**src/rtl/riscv_multicycle_ctrl.sv**
```systemverilog
// Multicycle RV32I-subset controller FSM with memory-ready stalls, retired-instruction
// counter and sticky illegal flag. Optional macro RV_MC_BRANCH_EXT_EN adds bne/blt/bge.
module riscv_multicycle_ctrl #(
    parameter int ALUCTRL_W     = 3,
    parameter int CNT_W         = 32,
    parameter bit MEM_HANDSHAKE = 1'b1
) (
    input  logic                 clk,
    input  logic                 reset,
    input  logic [6:0]           op,
    input  logic [2:0]           funct3,
    input  logic                 funct7b5,
    input  logic                 Zero,
    input  logic                 Lt,
    input  logic                 mem_ready,
    output logic                 PCWrite,
    output logic                 AdrSrc,
    output logic                 MemWrite,
    output logic                 IRWrite,
    output logic [1:0]           ResultSrc,
    output logic [1:0]           ALUSrcA,
    output logic [1:0]           ALUSrcB,
    output logic [1:0]           ImmSrc,
    output logic                 RegWrite,
    output logic [ALUCTRL_W-1:0] ALUControl,
    output logic                 illegal,
    output logic [CNT_W-1:0]     instret,
    output logic [3:0]           state_dbg
);

    typedef enum logic [3:0] {
        FETCH    = 4'd0,
        DECODE   = 4'd1,
        MEMADR   = 4'd2,
        MEMREAD  = 4'd3,
        MEMWB    = 4'd4,
        MEMWRITE = 4'd5,
        EXECUTER = 4'd6,
        EXECUTEI = 4'd7,
        ALUWB    = 4'd8,
        BRANCH   = 4'd9,
        JAL      = 4'd10,
        TRAP     = 4'd11
    } state_t;

    localparam logic [6:0] OP_LOAD  = 7'b0000011;
    localparam logic [6:0] OP_STORE = 7'b0100011;
    localparam logic [6:0] OP_R     = 7'b0110011;
    localparam logic [6:0] OP_I     = 7'b0010011;
    localparam logic [6:0] OP_BR    = 7'b1100011;
    localparam logic [6:0] OP_JAL   = 7'b1101111;

    localparam logic [ALUCTRL_W-1:0] ALU_ADD = ALUCTRL_W'(0);
    localparam logic [ALUCTRL_W-1:0] ALU_SUB = ALUCTRL_W'(1);
    localparam logic [ALUCTRL_W-1:0] ALU_AND = ALUCTRL_W'(2);
    localparam logic [ALUCTRL_W-1:0] ALU_OR  = ALUCTRL_W'(3);
    localparam logic [ALUCTRL_W-1:0] ALU_SLT = ALUCTRL_W'(5);

    state_t               state, state_next;
    logic                 mem_ok;
    logic                 funct_ok, br_ok, br_taken, retire;
    logic [ALUCTRL_W-1:0] alu_funct, alu_ctrl;
    logic                 pc_we, mem_we, ir_we, reg_we, adr_src;
    logic [1:0]           result_src, alu_src_a, alu_src_b, imm_src;

    // With the handshake disabled every memory access completes in its first cycle.
    assign mem_ok = MEM_HANDSHAKE ? mem_ready : 1'b1;

    // NOTE: sequential state uses non-blocking assignments so every register samples
    // pre-edge values; blocking here would create order-dependent simulation races.
    always_ff @(posedge clk) begin
        if (reset) begin
            state   <= FETCH;
            instret <= '0;
            illegal <= 1'b0;
        end else begin
            state <= state_next;
            if (retire)
                instret <= instret + CNT_W'(1);
            if (state_next == TRAP)
                illegal <= 1'b1;
        end
    end

    always_comb begin
        funct_ok  = 1'b1;
        alu_funct = ALU_ADD;
        case (funct3)
            3'b000:  alu_funct = (state == EXECUTER && funct7b5) ? ALU_SUB : ALU_ADD;
            3'b010:  alu_funct = ALU_SLT;
            3'b110:  alu_funct = ALU_OR;
            3'b111:  alu_funct = ALU_AND;
            default: funct_ok  = 1'b0;
        endcase
    end

    always_comb begin
        br_ok    = 1'b0;
        br_taken = 1'b0;
        case (funct3)
            3'b000: begin br_ok = 1'b1; br_taken = Zero;  end
`ifdef RV_MC_BRANCH_EXT_EN
            3'b001: begin br_ok = 1'b1; br_taken = !Zero; end
            3'b100: begin br_ok = 1'b1; br_taken = Lt;    end
            3'b101: begin br_ok = 1'b1; br_taken = !Lt;   end
`endif
            default: ;
        endcase
    end

`ifndef RV_MC_BRANCH_EXT_EN
    logic unused_lt;
    assign unused_lt = Lt;
`endif

    // NOTE: every signal written here gets a default first, so no path can leave one
    // unassigned and infer a latch.
    always_comb begin
        state_next = state;
        pc_we      = 1'b0;
        adr_src    = 1'b0;
        mem_we     = 1'b0;
        ir_we      = 1'b0;
        reg_we     = 1'b0;
        result_src = 2'b00;
        alu_src_a  = 2'b00;
        alu_src_b  = 2'b00;
        imm_src    = 2'b00;
        alu_ctrl   = ALU_ADD;
        retire     = 1'b0;
        case (state)
            FETCH: begin
                alu_src_b  = 2'b10;
                result_src = 2'b10;
                if (mem_ok) begin
                    ir_we      = 1'b1;
                    pc_we      = 1'b1;
                    state_next = DECODE;
                end
            end
            DECODE: begin
                alu_src_a = 2'b01;
                alu_src_b = 2'b01;
                imm_src   = 2'b10;
                case (op)
                    OP_LOAD, OP_STORE: state_next = MEMADR;
                    OP_R:              state_next = EXECUTER;
                    OP_I:              state_next = EXECUTEI;
                    OP_BR:             state_next = BRANCH;
                    OP_JAL:            state_next = JAL;
                    default:           state_next = TRAP;
                endcase
            end
            MEMADR: begin
                alu_src_a = 2'b10;
                alu_src_b = 2'b01;
                if (op == OP_STORE) begin
                    imm_src    = 2'b01;
                    state_next = MEMWRITE;
                end else begin
                    state_next = MEMREAD;
                end
            end
            MEMREAD: begin
                adr_src = 1'b1;
                if (mem_ok)
                    state_next = MEMWB;
            end
            MEMWB: begin
                result_src = 2'b01;
                reg_we     = 1'b1;
                retire     = 1'b1;
                state_next = FETCH;
            end
            MEMWRITE: begin
                adr_src = 1'b1;
                mem_we  = 1'b1;
                if (mem_ok) begin
                    retire     = 1'b1;
                    state_next = FETCH;
                end
            end
            EXECUTER, EXECUTEI: begin
                alu_src_a  = 2'b10;
                alu_src_b  = (state == EXECUTEI) ? 2'b01 : 2'b00;
                alu_ctrl   = alu_funct;
                state_next = funct_ok ? ALUWB : TRAP;
            end
            ALUWB: begin
                reg_we     = 1'b1;
                retire     = 1'b1;
                state_next = FETCH;
            end
            BRANCH: begin
                alu_src_a = 2'b10;
                alu_ctrl  = ALU_SUB;
                if (br_ok) begin
                    pc_we      = br_taken;
                    retire     = 1'b1;
                    state_next = FETCH;
                end else begin
                    state_next = TRAP;
                end
            end
            JAL: begin
                alu_src_a  = 2'b01;
                alu_src_b  = 2'b10;
                pc_we      = 1'b1;
                state_next = ALUWB;
            end
            TRAP: ;
            default: state_next = FETCH;
        endcase
    end

    // Reset overrides the strobes combinationally so an aborted instruction writes nothing.
    assign PCWrite    = pc_we  & ~reset;
    assign MemWrite   = mem_we & ~reset;
    assign IRWrite    = ir_we  & ~reset;
    assign RegWrite   = reg_we & ~reset;
    assign AdrSrc     = adr_src;
    assign ResultSrc  = result_src;
    assign ALUSrcA    = alu_src_a;
    assign ALUSrcB    = alu_src_b;
    assign ImmSrc     = imm_src;
    assign ALUControl = alu_ctrl;
    assign state_dbg  = state;

endmodule

```
**config.mk**
```make
export PLATFORM = asap7
export DESIGN_NAME = riscv_multicycle_ctrl
export DESIGN_NICKNAME = d
export VERILOG_FILES = /design/src/rtl/riscv_multicycle_ctrl.sv
export SDC_FILE = /design/constraint.sdc
export NUM_CORES = 1
export LEC_CHECK = 0
export BUFFER_PORTS_ARGS = -buffer_cell BUFx2_ASAP7_75t_R
export CAP_MARGIN = 20
export CORE_ASPECT_RATIO = 0.6
export CORE_MARGIN = 1.2
export CORE_UTILIZATION = 35
export CORNER = WC
export DETAILED_ROUTE_END_ITERATION = 8
export MAX_ROUTING_LAYER = M5
export PLACE_DENSITY = 0.6
export SYNTH_ARGS = -nofsm -noshare
export SYNTH_HDL_FRONTEND = slang
export SYNTH_SLANG_ARGS = --single-unit
```
**constraint.sdc**
```tcl
# times in ps, capacitances in fF
create_clock -name clk -period 620 [get_ports clk]
set_input_delay 0 -clock clk [delete_from_list [all_inputs] [get_ports clk]]
set_output_delay 0 -clock clk [all_outputs]
set_load 10 [all_outputs]
```
==> impl_summary.log, run 1 <==
[metrics] Startpoint Class: flip-flop
[metrics] top cell family by delay on the critical path: simple AND/OR/NAND/NOR gates
[metrics] Final Wtd Congestion: 0.566
[metrics] number of warnings issued by yosys: 1
[metrics] sum of buffers and inverters on the critical path: 0
[metrics] type of destination of the critical path: flip-flop
[metrics] setup bufs post-CTS: 0
[metrics] leading post-synthesis cells by instance count: INVx1 (51), DFFHQNx1 (37), AND3x1 (28)
[metrics] Avg Vias per Cell: 7.42
[metrics] share of the synthesized area in the top cell type: 0.278
[metrics] pwr dens: 5570 mW/mm²
[metrics] I/O pin count: slightly below 70
[metrics] clock latency on the worst-skew pair: 81 ps
[metrics] worst setup path end: instret[30]
[metrics] total global routing track utilization: 0.0858
[metrics] average wire length per cell after detail routing: 2.07 µm
[metrics] total via count in the routed design: 3330
[metrics] final worst-path cycle share: 0.797
[metrics] flop-to-flop setup slack: 126 ps
[metrics] worst stage delay on the critical path: 116 ps
[metrics] origin of the worst setup path: state_dbg[2]
[metrics] Remaining Overflow, GRT: 0
[metrics] net count of the mapped netlist: 345
[metrics] number of nets with antenna violations after detailed routing: 0
[metrics] Slowest cell on crit path: DFFHQNx1
[metrics] Die Footprint: 169 µm²
[metrics] CTS H-tree depth: 2
[metrics] maximum number of buffers from clock root to sink: 2
[metrics] min Tclk post-route: roughly 500 ps
[metrics] violation count after the first detailed-route iteration: 80
[metrics] DIE WIDTH: 16.0 µm
[metrics] wire length of the first global-routing pass: 1.46 mm
[metrics] beginning of the worst register-to-register path: state_dbg[2]
[metrics] total clock sinks: 37
[metrics] maximum number of pins on one net before global-route repair: 27
[metrics] category of the critical setup timing path: flip-flop to flip-flop
[metrics] sum of negative setup slack: 0 ps
[metrics] worst slew margin relative to its limit: 0.187
[metrics] count of endpoints failing hold in the final timing report: 0
[metrics] number of buffers created by CTS: 5
[metrics] average cell area after synthesis: 0.118 µm²
[metrics] Routed Wire Length: 928 µm
[metrics] post-route clock skew: 5.07 ps
[metrics] final setup slack of the worst path: 126 ps
[metrics] Async SR Flop Fraction: 0
[metrics] number of global-route vias before repair: about 2900
[metrics] RSZ-0062 raised after global routing: no
[metrics] CP max FO: 20
[metrics] final setup fails: 0
[metrics] max cap viols: 0
[metrics] most frequent cell after synthesis: INVx1
[metrics] core area: approximately 110 µm²
[metrics] r2r endpoint: instret[30]
[metrics] cell breakdown of the critical path: XOR2x2 -> AO32x1 -> OR2x2 -> AND5x1 -> OA21x2
[metrics] detailed placement HPWL: 694 µm
[metrics] clock tree from TritonCTS: done
[metrics] fin nets: a little over 400
[metrics] final count of pins violating max slew: 0
[metrics] fill cell total of the finished layout: 571
[metrics] fraction of final layout cells with drive strength greater than 1: 0.425
[metrics] number of iterations in the first detailed-routing pass: 4
[metrics] data required time at the worst endpoint: around 680 ps
[metrics] core occupancy in the finished layout: 0.422
[metrics] hold slack final: 21.1 ps
[metrics] Area Overhead vs Synth: 15.0%
[metrics] post-synthesis cell area: about 39 µm²
[metrics] arrival time at the worst endpoint: around 560 ps
[metrics] Diodes inserted: 0
[metrics] post-synthesis sequential area ratio: 0.278
[metrics] static leakage: 0.600 µW
[metrics] cells taking the most area after synthesis: DFFHQNx1 (28%), AND3x1 (6.3%), INVx1 (5.8%), OR3x1 (5.0%), OA21x2 (4.5%)
[metrics] outcome: complete, no violations
[metrics] maximum resistive drop on vdd: 1380 µV
[metrics] transition time of the tightest slew-check pin: ~260 ps
[metrics] Resize count post-CTS: 0
[metrics] DRC violations left: 0
[metrics] path length in cells of the critical path: 5
[metrics] Core Rows: 29
[metrics] FMAX: 2.02 GHz
[metrics] predominant post-synthesis flop cell: DFFHQNx1
[metrics] Register-to-Register Path Depth: 5
[metrics] die boundary height: 10.6 µm
[metrics] post-place setup slack: 131 ps
[metrics] initial standard-cell utilization of the core: 0.367
[metrics] cell chosen for the clock root: BUFx4
[metrics] hold path cells: 4
[metrics] number of hold buffers added after CTS: 6
[metrics] number of distinct standard cells referenced by the synthesized netlist: 37
[metrics] number of register bits inferred by synthesis: 37
[metrics] Clock transition at path regs: 36 ps
[metrics] number of cells produced by synthesis: 329
[metrics] number of port buffers: 67
[metrics] Yosys top cell by area: DFFHQNx1
[metrics] Min-Delay Path Class: input port to flip-flop
## report_power, final
| part | total (µW) | internal [µW] | leakage, µW | switching [µW] |
|---|---|---|---|---|
| clock | 34.4 | 15.4 | 0.0121 | 18.9 |
| combinational | 146 | 47.1 | 0.494 | 98.6 |
| sequential | 67.6 | 62.6 | 0.0936 | 4.88 |
| total | 248 | 125 | 0.600 | 122 |
## area by class of cell
cell class | instances | area (µm²) | share of cell area
Timing Repair Buffer | 78 | 5.69 | 0.128
Sequential cell | 37 | 10.8 | 0.242
Clock inverter | 1 | 0.0729 | 0.00164
Clock buffer | 7 | 0.700 | 0.0157
Inverter | 54 | 2.41 | 0.0540
Multi-Input combinational cell | 214 | 23.2 | 0.521
Tap cell | 58 | 1.69 | 0.0379
## cell families after synthesis
| logic type | count (synthesis) | synth area share |
|---|---|---|
| and+or+nand+nor | 144 | 0.370 |
| buffers and inverters | 78 | 0.122 |
| AOI/OAI and AO/OA | 65 | 0.209 |
| DFF | 37 | 0.278 |
| xor gates and xnor gates | 5 | 0.0207 |
## worst min-delay path by stage
stage | startpoint | end | slack [ps]
after CTS | op[4] | state_dbg[2] | 19
after detailed placement | reset | instret[1] | 68
final | op[4] | state_dbg[2] | 21
after floorplan | reset | state_dbg[3] | -4
after global routing | op[4] | state_dbg[2] | 19
after global placement | reset | instret[1] | 68
## cell usage in the layout, fill, tap and decap left out, types with 3 or more instances in the layout
master | netlist | routed
OR5x1 | 8 | 8
AND5x1 | 6 | 6
INVx1 | 51 | 51
AND4x1 | 10 | 10
OR4x2 | 5 | 5
AND3x1 | 28 | 28
AO21x1 | 8 | 8
OA211x2 | 9 | 9
AND2x2 | 15 | 15
DFFHQNx1 | 37 | 37
INVx2 | 3 | 3
BUFx2 | 13 | 79
OR3x1 | 22 | 22
OAI21x1 | 13 | 13
OR2x2 | 13 | 13
AO32x1 | 3 | 3
OA21x2 | 17 | 17
BUFx4 | 0 | 5
OR4x1 | 12 | 12
XNOR2x2 | 3 | 3
OA31x2 | 7 | 7
NOR2x1 | 12 | 12
NOR3x1 | 7 | 7
## worst reg2reg max path, stage delays in order (launching register included)
cell      delay [ps]
DFFHQNx1         116
XOR2x2            68
AO32x1            72
OR2x2            104
AND5x1            81
OA21x2            34
## registers in the layout (all words and copies together), names as in the netlist
signal and flops:
instret 32, state_dbg 4, illegal 1
## per-layer routing
| metal | global-route usage | wire [µm] |
|---|---|---|
| M7 | - | 0 |
| M6 | - | 0 |
| M5 | 0.0181 | 39 |
| M4 | 0.0238 | 87 |
| M3 | 0.102 | 356 |
| M2 | 0.180 | 445 |
## through the flow
stage                     area (µm²)  std cells  total power (µW)
after floorplan                 38.8        329               201
after global placement          43.4        435               215
after detailed placement        43.4        435               215
after CTS                       44.6        449               249
after global routing            44.6        449               256
final                           44.6        449               248
Note: power is estimated with default switching activity, not from simulation.
==> run 2, diff against run 1 <==
Settings changed: ABC_AREA set to 1.
Clock period 620 ps to 470 ps, I/O delays scaled along.
==> run 2 against run 1 <==
Clock-buffer cell count increased by 1. Critical path type is now flip-flop to output pin. Non-clock buffer count increased by 5. Design area increased by 13%. Utilization increased by 0.31 points. Global-route usage decreased by 0.62 points. Hold slack got worse by 5.5 ps. Register-to-register slack got worse by 100 ps. Combinational power increased by 8%.
==> impl_summary.log, run 2 <==
[metrics] setup bufs post-CTS: 0
[metrics] Slowest cell on crit path: DFFHQNx1
[metrics] CTS H-tree depth: 2
[metrics] initial standard-cell utilization of the core: 0.359
[metrics] average cell area after synthesis: ~0.11 µm²
[metrics] data required time at the worst endpoint: 470 ps
[metrics] Core Rows: 31
[metrics] post-place setup slack: 20.3 ps
[metrics] final worst-path cycle share: 0.955
[metrics] violation count after the first detailed-route iteration: 55
[metrics] Min-Delay Path Class: input port to flip-flop
[metrics] category of the critical setup timing path: flip-flop to output pin
[metrics] pwr dens: 5990 mW/mm²
[metrics] Remaining Overflow, GRT: 0
[metrics] post-synthesis cell area: 42.5 µm²
[metrics] die boundary height: about 11 µm
[metrics] flip-flop count of the largest register after layout: 32
[metrics] total via count in the routed design: 3269
[metrics] average wire length per cell after detail routing: between 1.5 and 2 µm
[metrics] Die Footprint: 182 µm²
[metrics] final count of pins violating max slew: 0
[metrics] launch instance of the worst min-delay path: op[6]
[metrics] number of register bits inferred by synthesis: 37
[metrics] Register Area: about 11 µm²
[metrics] detailed placement HPWL: 752 µm
[metrics] transition time of the tightest slew-check pin: 185 ps
[metrics] count of endpoints failing hold in the final timing report: 0
[metrics] total global routing track utilization: 0.0796
[metrics] Routed Wire Length: just over 900 µm
[metrics] final setup slack of the worst path: approximately 21 ps
[metrics] worst stage delay on the critical path: 116 ps
[metrics] predominant post-synthesis flop cell: DFFHQNx1
[metrics] post-synthesis share of cell area spent on full adders, half adders and majority gates: 0
[metrics] number of buffers created by CTS: 5
[metrics] post-synthesis sequential area ratio: 0.254
[metrics] min Tclk post-route: 449 ps
[metrics] CP max FO: 4
[metrics] Area Overhead vs Synth: 18.5%
[metrics] leading post-synthesis cells by instance count: NOR2x1 (61), INVx1 (58), DFFHQNx1 (37)
[metrics] Startpoint Class: flip-flop
[metrics] I/O pin count: 69
[metrics] net count of the mapped netlist: between 300 and 400
[metrics] arrival time at the worst endpoint: 449 ps
[metrics] static leakage: around 0.64 µW
[metrics] Diodes inserted: 0
[metrics] outcome: complete, no violations
[metrics] cells taking the most area after synthesis: DFFHQNx1 (25%), NOR2x1 (13%), NAND2x1 (7.2%), INVx1 (6.0%), AOI21x1 (5.8%)
[metrics] beginning of the worst register-to-register path: state_dbg[2]
[metrics] DP Area: 49.0 µm²
[metrics] r2r endpoint: instret[13]
[metrics] leading cell types in the layout, fill and taps excluded: BUFx2 (83), NOR2x1 (61), INVx1 (58)
[metrics] sum of negative setup slack: 0 ps
[metrics] RSZ-0062 raised after global routing: no
[metrics] area of all placed cells without fillers: 50.3 µm²
[metrics] fill cell total of the finished layout: between 600 and 700
[metrics] maximum number of pins on one net before global-route repair: 24
[metrics] Register-to-Register Path Depth: 8
[metrics] post-route clock skew: 5.87 ps
[metrics] wire length of the first global-routing pass: 1.47 mm
[metrics] post-synthesis simple-gate area fraction: 0.460
[metrics] Async SR Flop Fraction: 0
[metrics] share of the synthesized area in the top cell type: 0.254
[metrics] FMAX: about 2.2 GHz
[metrics] number of nets with antenna violations after detailed routing: 0
[metrics] maximum resistive drop on vdd: 2460 µV
[metrics] number of global-route vias before repair: between 3000 and 4000
[metrics] largest family of logic cells by synthesized area: simple AND/OR/NAND/NOR gates
[metrics] Avg Vias per Cell: 6.30
[metrics] hold path cells: 5
[metrics] core area: 118 µm²
[metrics] cell breakdown of the critical path: INVx3 -> NOR2x1 -> BUFx2 -> AND3x1 -> AO21x1 -> AO21x1 -> BUFx2
[metrics] number of warnings issued by yosys: 1
[metrics] total clock sinks: 37
[metrics] maximum number of buffers from clock root to sink: 2
[metrics] max cap viols: 0
[metrics] most frequent cell after synthesis: NOR2x1
[metrics] cell chosen for the clock root: BUFx4
[metrics] area of the multi-input gates: 27.5 µm²
[metrics] Final Wtd Congestion: 0.599
[metrics] commonest non-fill, non-tap cell in the layout: BUFx2
[metrics] DIE WIDTH: about 17 µm
[metrics] DRC violations left: 0
[metrics] synthesized-area fraction occupied by xor and xnor cells: 0
[metrics] Yosys top cell by area: DFFHQNx1
[metrics] area fraction in compound gates after synthesis: 0.186
[metrics] fraction of final layout cells with drive strength greater than 1: 0.326
[metrics] flop-to-flop setup slack: 23 ps
[metrics] final setup fails: 0
[metrics] number of distinct standard cells referenced by the synthesized netlist: 29
[metrics] number of iterations in the first detailed-routing pass: 2
[metrics] register ranked first by flip-flop count: instret
[metrics] worst hold endpoint: state_dbg[3]
[metrics] clock latency on the worst-skew pair: 81 ps
[metrics] number of cells produced by synthesis: 374
[metrics] Clock transition at path regs: 33 ps
[metrics] worst slew margin relative to its limit: 0.421
[metrics] fin nets: around 470
[metrics] number of port buffers: 67
[metrics] clock tree from TritonCTS: done
[metrics] type of destination of the critical path: output pin
run 2: changes by cell type after synthesis, sizes merged, moves of 14 or more:
cell and delta:
NOR2 +60, BUF -16, NAND3 +14, AO21 +15, OR3 -20, AOI21 +19
OR4 -15, NAND2 +38
run 2: stage by stage:
| stage | utilization | power [µW] | hold WS [ps] | cells |
|---|---|---|---|---|
| CTS | 0.425 | 303 | 10.4 | 519 |
| floorplan | - | 226 | 27.0 | 374 |
| global placement | 0.414 | 249 | 58.5 | 507 |
| global route | 0.425 | 311 | 15.8 | 519 |
| finish | 0.425 | 301 | 15.6 | 519 |
| detailed placement | 0.414 | 249 | 60.1 | 507 |
run 2: metal layers:
| metal | vias up | global-route usage | wire, µm | part of all wire |
|---|---|---|---|---|
| M6 | 0 | - | 0 | 0 |
| M4 | 58 | 0.0200 | 51 | 0.056 |
| M3 | 136 | 0.0958 | 350 | 0.39 |
| M7 | - | - | 0 | 0 |
| M2 | 1732 | 0.165 | 457 | 0.50 |
| M1 | 1343 | - | - | - |
| M5 | 0 | 0.0206 | 47 | 0.052 |
run 2: cell type report:
type | count | share of cell area
repair buffers | 83 | 0.121
multi-input cells | 262 | 0.546
well taps | 62 | 0.0359
flip-flops and latches | 37 | 0.215
inverters | 67 | 0.0635
clock buffers | 8 | 0.0197
run 2: logic make-up (layout without fill, tap and decap cells):
kind of cell	Yosys count	after routing
simple gates	189	189
buf+inv	75	158
compound gates	73	73
flops	37	37
run 2: timing repair:
item                                    CTS  global route
endpoints found under the setup margin    0             1
gates resized for setup                   0             1
hold buffers                              4             0
endpoints found under the hold margin     3             0
run 2: where the power goes:
part,leakage [µW],internal [µW],switching [µW]
sequential,0.0940,81.0,6.88
clock,0.0177,30.5,24.7
combinational,0.531,44.7,113
total,0.642,156,145
run 2: worst max-delay path by stage:
stage | start | to | slack, ps | cells after the start
6_report | state_dbg[2] | PCWrite | 21 | 7
5_1_grt | state_dbg[3] | instret[19] | 2 | 9
4_1_cts | state_dbg[0] | PCWrite | 18 | 8
3_5_place_dp | state_dbg[0] | instret[13] | 20 | 9
3_3_place_gp | state_dbg[0] | instret[19] | 25 | 7
2_1_floorplan | state_dbg[2] | PCWrite | 11 | 4
run 2: critical path, delay by kind of cell, from the launching register on:
kind / cells / cell delay, ps
buffers and inverters: 3 / 123
DFF: 1 / 116
and+or+nand+nor: 2 / 72
AOI/OAI and AO/OA: 2 / 56
==> run 3, diff against run 2 <==
Settings changed: ABC_AREA 1 to 0, CORE_ASPECT_RATIO 0.6 to 2.
==> run 3 against run 2 <==
Total power increased by 12%. Wire length increased by 8.5%. Register-to-register slack worse by 3 ps. Clock power down 22%. Sequential power fell by 0.8%. Sequential share of layout area is 0.58 points higher. Via count up 1.4%. Maximum frequency fell by 0.38%. Cell count up 3.1%. Sequential cell count unchanged. Global-route usage grew 1.2 points. Design area shrank 2.8%.
==> impl_summary.log, run 3 (same netlist as run 1, synthesis figures left out) <==
[metrics] hold slack final: ~23 ps
[metrics] core area: between 100 and 150 µm²
[metrics] fill cell total of the finished layout: 596
[metrics] number of global-route vias before repair: approximately 3300
[metrics] static leakage: between 0.6 and 0.7 µW
[metrics] I/O pin count: 69
[metrics] fin nets: 443
[metrics] fraction of final layout cells with drive strength greater than 1: 0.478
[metrics] Min-Delay Path Class: input port to flip-flop
[metrics] post-route clock skew: 4.93 ps
[metrics] cell chosen for the clock root: BUFx4
[metrics] average wire length per cell after detail routing: 1.84 µm
[metrics] DIE WIDTH: 9.84 µm
[metrics] commonest non-fill, non-tap cell in the layout: BUFx2
[metrics] Avg Vias per Cell: ~6.2
[metrics] Core Rows: 54
[metrics] RSZ-0062 raised after global routing: no
[metrics] total global routing track utilization: 0.0915
[metrics] final setup fails: 0
[metrics] worst slew margin relative to its limit: 0.591
[metrics] initial standard-cell utilization of the core: 0.359
[metrics] final count of pins violating max slew: 0
[metrics] arrival time at the worst endpoint: 511 ps
[metrics] sum of buffers and inverters on the critical path: 2
[metrics] transition time of the tightest slew-check pin: between 100 and 150 ps
[metrics] number of buffers created by CTS: 5
[metrics] Diodes inserted: 0
[metrics] pwr dens: 6910 mW/mm²
[metrics] DRC violations left: 0
[metrics] FMAX: ~2.2 GHz
[metrics] top routing layer in use: M5
[metrics] data required time at the worst endpoint: between 500 and 600 ps
[metrics] Slowest cell on crit path: DFFHQNx1
[metrics] M4 WL: 53 µm
[metrics] Area Overhead vs Synth: 26.2%
[metrics] cell breakdown of the critical path: BUFx2 -> XOR2x2 -> AO32x1 -> OR2x2 -> BUFx2 -> AND3x1 -> OA21x2
[metrics] leading cell types in the layout, fill and taps excluded: BUFx2 (111), INVx1 (49), DFFHQNx1 (37)
[metrics] max cap viols: 0
[metrics] top cell family by delay on the critical path: simple AND/OR/NAND/NOR gates
[metrics] clock tree from TritonCTS: done
[metrics] category of the critical setup timing path: flip-flop to flip-flop
[metrics] number of nets with antenna violations after detailed routing: 0
[metrics] maximum number of pins on one net before global-route repair: 17
[metrics] count of endpoints failing hold in the final timing report: 0
[metrics] Clock transition at path regs: 33 ps
[metrics] Remaining Overflow, GRT: 0
[metrics] M2 WL: 323 µm
[metrics] final worst-path cycle share: 0.958
[metrics] total via count in the routed design: 3316
[metrics] register ranked first by flip-flop count: instret
[metrics] wire length of the first global-routing pass: between 1.5 and 2 mm
[metrics] maximum number of buffers from clock root to sink: 2
[metrics] core occupancy in the finished layout: 0.454
[metrics] outcome: complete, no violations
[metrics] clock latency on the worst-skew pair: roughly 80 ps
[metrics] sum of negative setup slack: 0 ps
[metrics] Startpoint Class: flip-flop
[metrics] DR WL M3: 578 µm
[metrics] die boundary height: 17.3 µm
[metrics] type of destination of the critical path: flip-flop
[metrics] worst stage delay on the critical path: roughly 83 ps
[metrics] maximum resistive drop on vdd: about 1700 µV
[metrics] CP max FO: 15
[metrics] CP most frequent cell: BUFx2
[metrics] Final Wtd Congestion: about 0.65
[metrics] CTS H-tree depth: 2
[metrics] Die Footprint: 170 µm²
[metrics] number of port buffers: 67
[metrics] flip-flop count of the largest register after layout: 32
[metrics] number of iterations in the first detailed-routing pass: 3
[metrics] detailed placement HPWL: 799 µm
[metrics] violation count after the first detailed-route iteration: 23
[metrics] Routed Wire Length: 984 µm
[metrics] total clock sinks: 37
[metrics] min Tclk post-route: 450 ps
run 3: changes by cell type in the layout (fill, tap and decap cells not counted), moves of 11 or more:
cell	change
BUFx2	+28
AOI21x1	-19
AO21x1	-16
NOR2x2	-11
OA21x2	+12
OR3x1	+18
NAND2x1	-34
OR2x2	+12
NOR2x1	-49
NAND3x1	-12
run 3: report_power, final:
part	total (µW)	internal, µW	switching [µW]
clock network	43.2	19.7	23.5
registers	87.2	82.6	4.41
logic	208	72.7	135
total	338	175	163
run 3: final cells by class:
class	instances	area [µm²]	share of cell area
Multi-Input combinational cell	214	23.2	0.475
Clock buffer	7	0.700	0.0143
Inverter	54	2.43	0.0498
Sequential cell	37	10.8	0.221
Tap cell	108	3.15	0.0644
Timing Repair Buffer	115	8.60	0.176
run 3: metrics by stage:
step	setup WS, ps	cell area [µm²]	instances	total power, µW
after floorplan	5.54	38.8	329	265
after global placement	33.2	47.6	520	296
after detailed placement	28.3	47.6	520	296
after CTS	9.97	48.9	535	340
after global routing	7.42	48.9	535	349
final	19.5	48.9	535	338
run 3: tightest hold or removal path, stage by stage:
cell and delay, ps:
BUFx2 19, BUFx2 22, BUFx2 53, NOR3x1 29
run 3: what timing repair did:
action / 4_1_cts / 5_1_grt
hold endpoints to repair: 6 / 0
setup endpoints to repair: 2 / 2
gates resized for setup: 1 / 3
hold buffers: 6 / 0
setup buffers: 2 / 0
run 3: worst paths after layout:
kind | slack (ps) | endpoint | cells after the start | from
setup / recovery | 20 | instret[15] | 7 | state_dbg[2]
hold / removal | 23 | instret[4] | 4 | reset
setup reg to reg | 20 | instret[15] | 7 | state_dbg[2]
hold reg to reg | 95 | illegal | 2 | illegal
run 3: routing by layer:
metal	GRT usage	up-vias
M1	-	1356
M2	0.121	1769
M3	0.175	160
M4	0.0170	31
M5	0.0205	0
M6	-	0
M7	-	-
